==> src/rtl/cluster_frame_packer.sv <==
// cluster_frame_packer: captures eight clusters on the finder's latch strobe
// and streams them as four 30-bit link words, two clusters per word. An active
// slot (A) feeds the link while a one-frame holding slot (B) absorbs strobe
// jitter; frames arriving with both slots full are dropped and counted, and the
// next frame to start carries the ovf flag in its first word.
module cluster_frame_packer #(
  parameter int                   MXCLUSTERS  = 8,
  parameter int                   MXADRBITS   = 11,
  parameter int                   MXCNTBITS   = 3,
  parameter logic [MXADRBITS-1:0] INVALID_ADR = 11'h7FE
) (
  input  logic                            clock,
  input  logic                            reset,
  input  logic                            latch_in,
  input  logic [MXCLUSTERS*MXADRBITS-1:0] adr_in,
  input  logic [MXCLUSTERS*MXCNTBITS-1:0] cnt_in,
  input  logic [MXCLUSTERS-1:0]           vpf_in,
  output logic [2*(MXADRBITS+MXCNTBITS)+1:0] dout,
  output logic                            dout_valid,
  output logic                            busy,
  output logic [15:0]                     overflow_cnt
);

  localparam int CW = MXADRBITS + MXCNTBITS;   // one cluster word
  localparam int FW = CW * MXCLUSTERS;         // one captured frame
  localparam int LW = 2 * CW + 2;              // one link word

  localparam logic [0:0] S_IDLE = 1'b0;
  localparam logic [0:0] S_SEND = 1'b1;

  logic [0:0]    state_q, state_d;
  logic [1:0]    w_q, w_d;             // index of the word currently on dout
  logic [FW-1:0] a_q, a_d, b_q, b_d;
  logic          b_v_q, b_v_d;
  logic          drop_pend_q, drop_pend_d;
  logic [15:0]   ovf_q, ovf_d;
  logic [LW-1:0] dout_q, dout_d;
  logic          dv_q, dv_d;

  logic [FW-1:0] frame_in, start_frame;
  logic          frame_done, a_free, start, drop;

  // Link word w of frame f; frame_start and ovf live only in word 0.
  function automatic logic [LW-1:0] mkword(input logic [FW-1:0] f,
                                           input logic [1:0] w,
                                           input logic ovf);
    mkword = {w == 2'd0, (w == 2'd0) & ovf, f[w*2*CW +: 2*CW]};
  endfunction

  // Pack the strobed clusters; empty slots carry the invalid address.
  always_comb begin
    frame_in = '0;
    for (int i = 0; i < MXCLUSTERS; i++)
      frame_in[i*CW +: CW] = vpf_in[i] ?
        {cnt_in[i*MXCNTBITS +: MXCNTBITS], adr_in[i*MXADRBITS +: MXADRBITS]} :
        {{MXCNTBITS{1'b0}}, INVALID_ADR};
  end

  // Slot management, word sequencing and drop accounting.
  always_comb begin
    state_d     = state_q;
    w_d         = w_q;
    a_d         = a_q;
    b_d         = b_q;
    b_v_d       = b_v_q;
    drop_pend_d = drop_pend_q;
    ovf_d       = ovf_q;
    dout_d      = '0;
    dv_d        = 1'b0;
    start       = 1'b0;
    drop        = 1'b0;
    start_frame = a_q;

    frame_done = (state_q == S_SEND) && (w_q == 2'd3);
    a_free     = (state_q == S_IDLE) || frame_done;

    // A buffered frame follows the current one with no idle gap.
    if (frame_done && b_v_q) begin
      start       = 1'b1;
      start_frame = b_q;
      b_v_d       = 1'b0;
    end

    if (latch_in) begin
      if (a_free && !b_v_q) begin
        start       = 1'b1;
        start_frame = frame_in;
      end else if (!b_v_q || frame_done) begin
        // B is empty, or is emptying into A this very cycle.
        b_d   = frame_in;
        b_v_d = 1'b1;
      end else begin
        drop = 1'b1;
      end
    end

    if (start) begin
      a_d         = start_frame;
      state_d     = S_SEND;
      w_d         = 2'd0;
      dout_d      = mkword(start_frame, 2'd0, drop_pend_q);
      dv_d        = 1'b1;
      drop_pend_d = 1'b0;
    end else if (state_q == S_SEND && !frame_done) begin
      w_d    = w_q + 2'd1;
      dout_d = mkword(a_q, w_q + 2'd1, 1'b0);
      dv_d   = 1'b1;
    end else if (frame_done) begin
      state_d = S_IDLE;
    end

    // A drop in the same cycle as a frame start keeps the flag pending.
    if (drop) begin
      drop_pend_d = 1'b1;
      if (ovf_q != 16'hFFFF) ovf_d = ovf_q + 16'd1;
    end
  end

  // State registers with synchronous reset; reset aborts any frame in flight.
  always_ff @(posedge clock) begin
    if (reset) begin
      state_q     <= S_IDLE;
      w_q         <= 2'd0;
      a_q         <= '0;
      b_q         <= '0;
      b_v_q       <= 1'b0;
      drop_pend_q <= 1'b0;
      ovf_q       <= 16'd0;
      dout_q      <= '0;
      dv_q        <= 1'b0;
    end else begin
      state_q     <= state_d;
      w_q         <= w_d;
      a_q         <= a_d;
      b_q         <= b_d;
      b_v_q       <= b_v_d;
      drop_pend_q <= drop_pend_d;
      ovf_q       <= ovf_d;
      dout_q      <= dout_d;
      dv_q        <= dv_d;
    end
  end

  assign dout         = dout_q;
  assign dout_valid   = dv_q;
  assign busy         = (state_q == S_SEND) || b_v_q;
  assign overflow_cnt = ovf_q;

endmodule

==> config.mk <==
export PLATFORM = asap7
export DESIGN_NAME = cluster_frame_packer
export DESIGN_NICKNAME = d
export VERILOG_FILES = /design/src/rtl/cluster_frame_packer.sv
export SDC_FILE = /design/constraint.sdc
export NUM_CORES = 1
export LEC_CHECK = 0
export ABC_CLOCK_PERIOD_IN_PS = 953
export BUFFER_PORTS_ARGS = -buffer_cell BUFx2_ASAP7_75t_R
export CAP_MARGIN = 40
export CORE_ASPECT_RATIO = 0.6
export CORE_MARGIN = 1
export CORE_UTILIZATION = 45
export CORNER = WC
export DETAILED_ROUTE_END_ITERATION = 12
export PLACE_DENSITY = 0.66
export REMOVE_ABC_BUFFERS = 1
export SYNTH_ARGS = -nofsm -noshare
export SYNTH_HDL_FRONTEND = slang
export SYNTH_SLANG_ARGS = --single-unit
export TNS_END_PERCENT = 10
==> constraint.sdc <==
# times in ps, capacitances in fF
create_clock -name clock -period 953 [get_ports clock]
set_clock_uncertainty 15 [all_clocks]
set_input_delay 95.3 -clock clock [delete_from_list [all_inputs] [get_ports clock]]
set_output_delay 95.3 -clock clock [all_outputs]
set_load 5 [all_outputs]
==> flow_metrics.py, run 1 <==
metrics = {
    "run_status": {
        "outcome": "complete, no violations",
    },
    "yosys": {
        "yosys.cell_count.top_type": "INVx1",
        "synth_cells": 1653,
        "yosys-top-cells-area": "DFFHQNx1 (38%), OA211x2 (9.4%), BUFx2 (8.8%), INVx1 (6.1%), NAND2x1 (5.5%)",
        "yosysWarnings": 1,
        "ys_seq_area_frac": 0.3818,
        "async_reset_ff_frac": 0,
        "yosysTopAreaCell": "DFFHQNx1",
        "synth_cell_type_count": 31,
        "ys.flop_type": "DFFHQNx1",
        "yosysTopAreaCellShare": 0.3818,
        "syn_area_per_cell_um2": 0.1201,
        "netlist_area_um2": 198.6,
        "ys_seq_elements": 260,
        "ys_top_cells_by_count": "INVx1 (279), DFFHQNx1 (260), BUFx2 (241), OA211x2 (160), NAND2x1 (124)",
    },
    "die": {
        "fp-row-count": 59,
        "core_um2": 431.0,
        "ios": 171,
        "die_h_um": 18.27,
        "die_w_um": 29.12,
        "initial_core_util": 0.4607,
        "die_area_um2": 532.0,
    },
    "cts": {
        "hold_buffers": 0,
        "cts_sinks": 260,
        "cts_tree": "done",
        "cts_buffer_depth": 3,
        "root_buffer": "BUFx8",
        "cts_max_level": 1,
        "post-cts-setup-buffers": 0,
        "cts-buffers-inserted": 15,
        "clock_latency_ps": 121,
        "clk_pin_slew_ps": 23,
        "cts-resized-gates": 0,
    },
    "timing": {
        "layout_setup_ws_ps": 278.3,
        "maxSlewHeadroom": 0.02956,
        "finalSetupViolCount": 0,
        "final_hold_viol_count": 0,
        "finalMaxSlewViolations": 0,
        "tightest_slew_ps": 310.5,
        "fin_crit_sh": 0.7080,
        "holdWs_ps": 15.46,
        "fmax_ghz": 1.482,
        "rsz0062_at_grt": "no",
        "min_period_ps": 674.7,
    },
    "global_routing": {
        "grt_pass1_wl_mm": 6.600,
        "grt_max_degree": 97,
        "gr-total-overflow": 0,
        "grt_use_total": 0.09385,
        "grt_pass1_vias": 12580,
    },
    "worst_setup_path": {
        "cp_cell_sequence": "INVx1 > AO21x2 > BUFx5 > OA211x2 > OA21x2",
        "crit_arrival_ps": 768,
        "cp_max_fo": 60,
        "cp_top_family": "compound AO/OA/AOI/OAI gates",
        "critPathKind": "register to register",
        "path_buf_inv": 2,
        "slowest_delay_ps": 137,
        "critPathSlowestCell": "DFFHQNx1",
        "cp-start-kind": "register",
        "required_ps": 1047,
        "critPathCaptureType": "register",
    },
    "final_layout": {
        "fin_cells": 1768,
        "antenna_cells": 0,
        "syn2layout_area_growth_pct": 3.253,
        "nFillCells": 2247,
        "fin_nets": 1735,
        "drive_gt1_frac": 0.3623,
    },
    "power_and_ir_drop": {
        "finalPower_mw": 0.6123,
        "p_leak_nw": 2524,
        "power.density_mw_per_mm2": 2987,
        "ir_drop_v": 0.002239,
    },
    "routing": {
        "dr_total_vias": 13750,
        "routedWlPerCell_um": 2.401,
        "wl_m3_mm": 1.896,
        "drt-total-wl_mm": 4.245,
        "viasPerCell": 7.776,
        "route.detailed.drc": 0,
        "wl_m2_mm": 1.822,
        "postRouteAntennaNets": 0,
        "first_iter_violations": 398,
        "drtPass1Iterations": 6,
        "m4_length_um": 376,
        "top_layer": "M5",
    },
    "worst_hold_path": {
        "hp-class": "primary input to register",
    },
    "placed_design": {
        "pre_cts_slack_ps": 308.7,
        "port_buffers": 170,
        "globalplace.congestion": 0.5502,
        "dp_hpwl_mm": 2.794,
        "placed_cells": 1742,
    },
    "run": {
        "cap_violations": 0,
    },
}
==> where the power goes <==
part	switching (mW)	total (mW)	internal, mW
Clock	0.0878	0.182	0.0944
Combinational	0.0654	0.127	0.0594
Sequential	0.0131	0.303	0.290
Total	0.166	0.612	0.443
==> cell type report <==
type	count	area (µm²)	area share
clock buffers	22	5.468	0.02667
clock inverters	3	0.2916	0.001422
inverters	279	12.26	0.05981
multi-input cells	864	92.03	0.4489
flip-flops and latches	260	75.86	0.3700
well taps	148	4.316	0.02105
repair buffers	192	14.78	0.07211
==> metrics by stage <==
| step | TNS (ps) | util | instance area (µm²) |
|---|---|---|---|
| CTS | 0 | 0.4747 | 204.6 |
| floorplan | -187739 | - | 180.0 |
| global placement | 0 | 0.4613 | 198.8 |
| finish | 0 | 0.4757 | 205.0 |
| global route | 0 | 0.4757 | 205.0 |
| detailed placement | 0 | 0.4613 | 198.8 |
==> cell usage in the layout (no fill, tap or decap), types with 36 or more instances in the layout <==
master	Yosys	layout
AO21x1	71	70
OR3x1	40	40
INVx1	279	277
AND3x1	68	68
OA21x2	58	58
BUFx2	241	183
NAND2x1	124	124
AND2x2	85	85
DFFHQNx1	260	258
OA22x2	43	43
AOI21x1	49	49
OA211x2	160	160
OAI22x1	36	36
==> logic make-up (layout without fill, tap and decap cells) <==
group / count (synthesis) / in the layout / synth area share
DFF: 260 / 260 / 0.3818
buffers and inverters: 529 / 496 / 0.1547
and+or+nand+nor: 369 / 369 / 0.1668
AOI/OAI and AO/OA: 495 / 495 / 0.2966
==> worst reg2reg max path: stages, from the launching register on <==
cell and delay, ps:
DFFHQNx1 137, INVx1 123, AO21x2 101, BUFx5 83, OA211x2 163, OA21x2 41
==> flip-flops by register name, indices dropped and copies added, names as in the netlist <==
register      cells
b_q             112
b_v_q             1
dout             30
dout_valid        1
drop_pend_q       1
w_q               2
state_q           1
a_q              96
overflow_cnt     16
==> layer usage <==
layer / track usage / vias to the layer above
M4: 0.02411 / 146
M7: 0 / -
M1: - / 5310
M2: 0.2393 / 7529
M6: 0 / 0
M3: 0.1752 / 763
M5: 0.02059 / 0
==> path summary, 6_finish.rpt <==
kind | start | to | slack (ps) | depth (start not counted)
min | reset | overflow_cnt[15] | 15 | 2
min reg2reg | a_q[18] | a_q[18] | 62 | 1
max | state_q | a_q[98] | 278 | 5
max reg2reg | state_q | a_q[98] | 278 | 5
(Power assumes the default switching activity.)
==> run 2: changes to the inputs <==
--- a/config.mk
+++ b/config.mk
@@ -5,7 +5,7 @@
 export SDC_FILE = /design/constraint.sdc
 export NUM_CORES = 1
 export LEC_CHECK = 0
-export ABC_CLOCK_PERIOD_IN_PS = 953
+export ABC_CLOCK_PERIOD_IN_PS = 688
 export BUFFER_PORTS_ARGS = -buffer_cell BUFx2_ASAP7_75t_R
 export CAP_MARGIN = 40
 export CORE_ASPECT_RATIO = 0.6
==> constraint.sdc (replaced) <==
# times in ps, capacitances in fF
create_clock -name clock -period 688 [get_ports clock]
set_clock_uncertainty 15 [all_clocks]
set_input_delay 68.8 -clock clock [delete_from_list [all_inputs] [get_ports clock]]
set_output_delay 68.8 -clock clock [all_outputs]
set_load 5 [all_outputs]
==> run 2 against run 1 <==
Against the previous run: register-to-register slack worse by 170 ps; fmax is 17% higher; sequential power is 38% higher; core utilization is 0.60 points higher; critical path depth stayed put; sequential share of layout area is 0.46 points lower; design area is 1.3% higher; count of clock-buffer cells in the layout is 1 higher; flip-flop and latch count stayed put; via count is 0.15% lower; power is 40% higher.
==> flow_metrics.py, run 2 (synthesis results as in run 1) <==
metrics = {
    "run_status": {
        "outcome": "complete, no violations",
    },
    "final_layout": {
        "fin_nets": 1767,
        "final_cell_mix": "INVx1 (277), DFFHQNx1 (258), BUFx2 (209), OA211x2 (160), NAND2x1 (124)",
        "nFillCells": 2264,
        "drive_gt1_frac": 0.3751,
        "largest_register": "b_q",
        "syn2layout_area_growth_pct": 4.545,
        "largest_register_ffs": 112,
        "fin_cells": 1801,
        "layout_commonest_cell": "INVx1",
        "antenna_cells": 0,
    },
    "die": {
        "initial_core_util": 0.4607,
        "ios": 171,
        "die_area_um2": 532.0,
        "fp-row-count": 59,
        "die_w_um": 29.12,
        "die_h_um": 18.27,
        "core_um2": 431.0,
    },
    "cts": {
        "cts-resized-gates": 0,
        "clock_latency_ps": 124,
        "post-cts-setup-buffers": 0,
        "cts_tree": "done",
        "cts_max_level": 1,
        "cts_sinks": 260,
        "root_buffer": "BUFx8",
        "cts_buffer_depth": 3,
        "clk_pin_slew_ps": 25,
        "hold_buffers": 29,
        "cts-buffers-inserted": 15,
    },
    "worst_setup_path": {
        "worstReg2RegStart": "w_q[0]",
        "required_ps": 769,
        "crit_arrival_ps": 655,
        "cp-start-kind": "register",
        "regToRegSetupSlack_ps": 113,
        "r2r-end": "dout[12]",
        "critPathCaptureType": "register",
        "rr_worst_depth": 5,
        "critPathKind": "register to register",
        "cp_max_fo": 23,
    },
    "routing": {
        "routedWlPerCell_um": 2.387,
        "postRouteAntennaNets": 0,
        "drtPass1Iterations": 4,
        "drt-total-wl_mm": 4.299,
        "first_iter_violations": 394,
        "viasPerCell": 7.622,
        "route.detailed.drc": 0,
        "dr_total_vias": 13730,
    },
    "timing": {
        "fmax_ghz": 1.740,
        "min_period_ps": 574.7,
        "rsz0062_at_grt": "no",
        "finalMaxSlewViolations": 0,
        "fin_crit_sh": 0.8354,
        "tightest_slew_ps": 247.4,
        "maxSlewHeadroom": 0.2270,
        "finalSetupViolCount": 0,
        "final_hold_viol_count": 0,
        "fin_tns_setup_ps": 0,
    },
    "power_and_ir_drop": {
        "finalPower_mw": 0.8594,
        "p_seq_frac": 0.488,
        "switchingPower_mw": 0.2338,
        "ir_drop_v": 0.002002,
        "power.internal_mw": 0.6231,
        "clkPwrFrac": 0.306,
        "p_comb_frac": 0.206,
        "p_leak_nw": 2556,
        "switching_share": 0.2720,
        "power.density_mw_per_mm2": 4140,
    },
    "global_routing": {
        "grt_max_degree": 78,
        "grt_pass1_wl_mm": 6.679,
        "gr-total-overflow": 0,
        "grt_pass1_vias": 12700,
        "grt_use_total": 0.09500,
    },
    "worst_hold_path": {
        "whs_path_depth": 4,
        "hold_start": "adr_in[12]",
        "hold_end": "b_q[15]",
        "hp-class": "primary input to register",
    },
    "run": {
        "cap_violations": 0,
    },
    "placed_design": {
        "placed_cells": 1746,
        "port_buffers": 170,
        "globalplace.congestion": 0.5556,
        "dp_hpwl_mm": 2.855,
    },
}
==> run 2: worst max path at each step <==
| stage | start | end | cells past startpoint |
|---|---|---|---|
| after detailed placement | w_q[0] | dout[12] | 5 |
| after global routing | w_q[0] | a_q[68] | 5 |
| after CTS | w_q[0] | dout[12] | 5 |
| after global placement | w_q[0] | a_q[68] | 5 |
| after floorplan | w_q[0] | b_q[0] | 3 |
| final | w_q[0] | dout[12] | 5 |
==> run 2: critical path, cell delays in order (launching register included) <==
cell and delay, ps:
DFFHQNx3 158, INVx1 78, AND4x1 114, BUFx3 86, AO32x1 57, OA21x2 32
==> run 2: final cells by class <==
| cell class | count | area, µm² | area share |
|---|---|---|---|
| Inverter | 279 | 12.26 | 0.05907 |
| Multi-Input combinational cell | 864 | 92.03 | 0.4434 |
| Timing Repair Buffer | 224 | 17.01 | 0.08197 |
| Clock inverter | 3 | 0.2916 | 0.001405 |
| Clock buffer | 23 | 5.803 | 0.02796 |
| Tap cell | 148 | 4.316 | 0.02079 |
| Sequential cell | 260 | 75.86 | 0.3655 |
==> run 2: power groups by stage <==
stage | Combinational (mW) | Clock [mW] | Sequential [mW]
after detailed placement | 0.174 | 0 | 0.431
after global placement | 0.173 | 0 | 0.431
final | 0.177 | 0.263 | 0.419
after floorplan | 0.156 | 0 | 0.432
after global routing | 0.186 | 0.275 | 0.421
after CTS | 0.177 | 0.265 | 0.420
==> run 2: metrics by stage <==
step	cell area, µm²	utilization	worst slack (ps)	hold WS (ps)
final	207.6	0.4816	113.3	4.096
after detailed placement	199.4	0.4626	126.2	62.06
after floorplan	180.0	-	-1415	45.12
after global placement	199.4	0.4626	133.5	62.09
after global routing	207.6	0.4816	98.72	0.8002
after CTS	207.6	0.4816	121.6	3.362
==> run 2: per-layer routing <==
layer	GRT usage	wire length [µm]	vias to the layer above
M6	0	0	0
M3	0.1797	1959	760
M5	0.01827	132	0
M7	0	0	-
M2	0.2402	1801	7447
M4	0.02605	405	145
M1	-	-	5375
==> run 3: changes to the inputs <==
--- a/config.mk
+++ b/config.mk
@@ -5,7 +5,7 @@
 export SDC_FILE = /design/constraint.sdc
 export NUM_CORES = 1
 export LEC_CHECK = 0
-export ABC_CLOCK_PERIOD_IN_PS = 688
+export ABC_CLOCK_PERIOD_IN_PS = 570
 export BUFFER_PORTS_ARGS = -buffer_cell BUFx2_ASAP7_75t_R
 export CAP_MARGIN = 40
 export CORE_ASPECT_RATIO = 0.6
==> constraint.sdc (replaced) <==
# times in ps, capacitances in fF
create_clock -name clock -period 570 [get_ports clock]
set_clock_uncertainty 15 [all_clocks]
set_input_delay 57 -clock clock [delete_from_list [all_inputs] [get_ports clock]]
set_output_delay 57 -clock clock [all_outputs]
set_load 5 [all_outputs]
==> run 3 against run 2 <==
Against the previous run: setup slack worse by 51 ps; via count is 1.7% higher; first-iteration DRC count is 1.5% higher.
==> flow_metrics.py, run 3 (synthesis results as in run 1) <==
metrics = {
    "run_status": {
        "outcome": "complete, no violations",
    },
    "power_and_ir_drop": {
        "power.density_mw_per_mm2": 4954,
        "p_leak_nw": 2604,
        "ir_drop_v": 0.001904,
    },
    "routing": {
        "postRouteAntennaNets": 0,
        "drt-total-wl_mm": 4.383,
        "viasPerCell": 7.617,
        "first_iter_violations": 400,
        "route.detailed.drc": 0,
        "dr_total_vias": 13960,
        "routedWlPerCell_um": 2.392,
        "drtPass1Iterations": 4,
    },
    "worst_setup_path": {
        "critPathKind": "register to register",
        "critPathCaptureType": "register",
        "crit_arrival_ps": 601,
        "cp-start-kind": "register",
        "cp_max_fo": 55,
        "required_ps": 663,
    },
    "cts": {
        "cts_sinks": 260,
        "post-cts-setup-buffers": 0,
        "clock_latency_ps": 117,
        "root_buffer": "BUFx8",
        "cts_max_level": 1,
        "clk_pin_slew_ps": 25,
        "cts_buffer_depth": 3,
        "cts-buffers-inserted": 15,
        "cts_tree": "done",
        "cts-resized-gates": 0,
    },
    "die": {
        "fp-row-count": 59,
        "ios": 171,
        "die_w_um": 29.12,
        "die_area_um2": 532.0,
        "core_um2": 431.0,
        "die_h_um": 18.27,
        "initial_core_util": 0.4607,
    },
    "final_layout": {
        "fin_nets": 1799,
        "nFillCells": 2308,
        "largest_register_ffs": 112,
        "final_cell_mix": "INVx1 (277), DFFHQNx1 (258), BUFx2 (237), OA211x2 (160), NAND2x1 (124)",
        "syn2layout_area_growth_pct": 5.875,
        "layout_commonest_cell": "INVx1",
        "drive_gt1_frac": 0.3866,
        "design_area_um2": 210.2,
        "antenna_cells": 0,
        "largest_register": "b_q",
    },
    "placed_design": {
        "pre_cts_slack_ps": 79.64,
        "port_buffers": 170,
        "placed_area_um2": 200.4,
        "dp_hpwl_mm": 2.885,
        "globalplace.congestion": 0.5559,
    },
    "global_routing": {
        "grt_use_total": 0.09634,
        "gr-total-overflow": 0,
        "grt_pass1_wl_mm": 6.769,
        "grt_pass1_vias": 12900,
        "grt_max_degree": 89,
    },
    "timing": {
        "fmax_ghz": 1.969,
        "fin_crit_sh": 0.8911,
        "min_period_ps": 507.9,
        "finalSetupViolCount": 0,
        "rsz0062_at_grt": "no",
        "tightest_slew_ps": 242.7,
        "finalMaxSlewViolations": 0,
        "maxSlewHeadroom": 0.2415,
        "final_hold_viol_count": 0,
        "layout_setup_ws_ps": 62.09,
    },
    "run": {
        "cap_violations": 0,
    },
    "worst_hold_path": {
        "hp-class": "primary input to register",
    },
}
run 3: cell count changes in the layout (fill, tap and decap cells not counted):
| cell | change |
|---|---|
| BUFx5 | +2 |
| INVx8 | -1 |
| BUFx4f | +1 |
| BUFx2 | +28 |
| INVx5 | +1 |
| BUFx10 | -2 |
| BUFx24 | +1 |
| BUFx3 | -2 |
| BUFx6f | +3 |
run 3: report_power, final:
group / total, mW / internal (mW) / switching, mW / leakage, nW
Combinational: 0.219 / 0.103 / 0.114 / 1780
Clock: 0.317 / 0.171 / 0.146 / 129
Sequential: 0.505 / 0.484 / 0.0201 / 696
Total: 1.04 / 0.758 / 0.281 / 2600
run 3: routing by layer:
metal / vias to the layer above / track usage / wire, µm
M1: 5438 / - / -
M2: 7522 / 0.2482 / 1849
M3: 857 / 0.1772 / 1953
M4: 138 / 0.02476 / 428
M5: 0 / 0.02156 / 151
M6: 0 / 0 / 0
M7: - / 0 / 0
run 3: what timing repair did:
action | 4_1_cts | 5_1_grt
endpoints found under the hold margin | 59 | 6
hold buffers | 44 | 6
setup endpoints to repair | 0 | 0
run 3: final timing paths:
| kind | to | startpoint | cells past startpoint | slack (ps) |
|---|---|---|---|---|
| worst max-delay path | a_q[96] | w_q[0] | 5 | 62 |
| worst min-delay path | dout[2] | adr_in[2] | 5 | 3 |
| worst max register to register | a_q[96] | w_q[0] | 5 | 62 |
| worst min register to register | a_q[24] | a_q[24] | 1 | 62 |
run 3: area by class of cell:
class	instances	area [µm²]	area share
Inverter	279	12.26	0.05833
Sequential cell	260	75.86	0.3609
Clock buffer	22	5.876	0.02795
Timing Repair Buffer	256	19.62	0.09336
Multi-Input combinational cell	864	92.03	0.4378
Tap cell	148	4.316	0.02053
Clock inverter	3	0.2479	0.001179
run 3: stage by stage:
step	utilization	hold slack, ps	setup TNS, ps	power (mW)	cells
after detailed placement	0.4651	61.67	0	0.7328	1757
after global placement	0.4651	61.85	0	0.7314	1757
after CTS	0.4868	0.2240	0	1.045	1826
after global routing	0.4878	0.09355	0	1.070	1832
after floorplan	-	33.32	-286997	0.7094	1403
final	0.4878	2.824	0	1.042	1832
run 3: worst max-delay path, cell delays in order (launching register included):
cell      delay, ps
DFFHQNx3        144
OR4x1            85
BUFx5            87
OR2x2            58
OA211x2          54
OA21x2           38
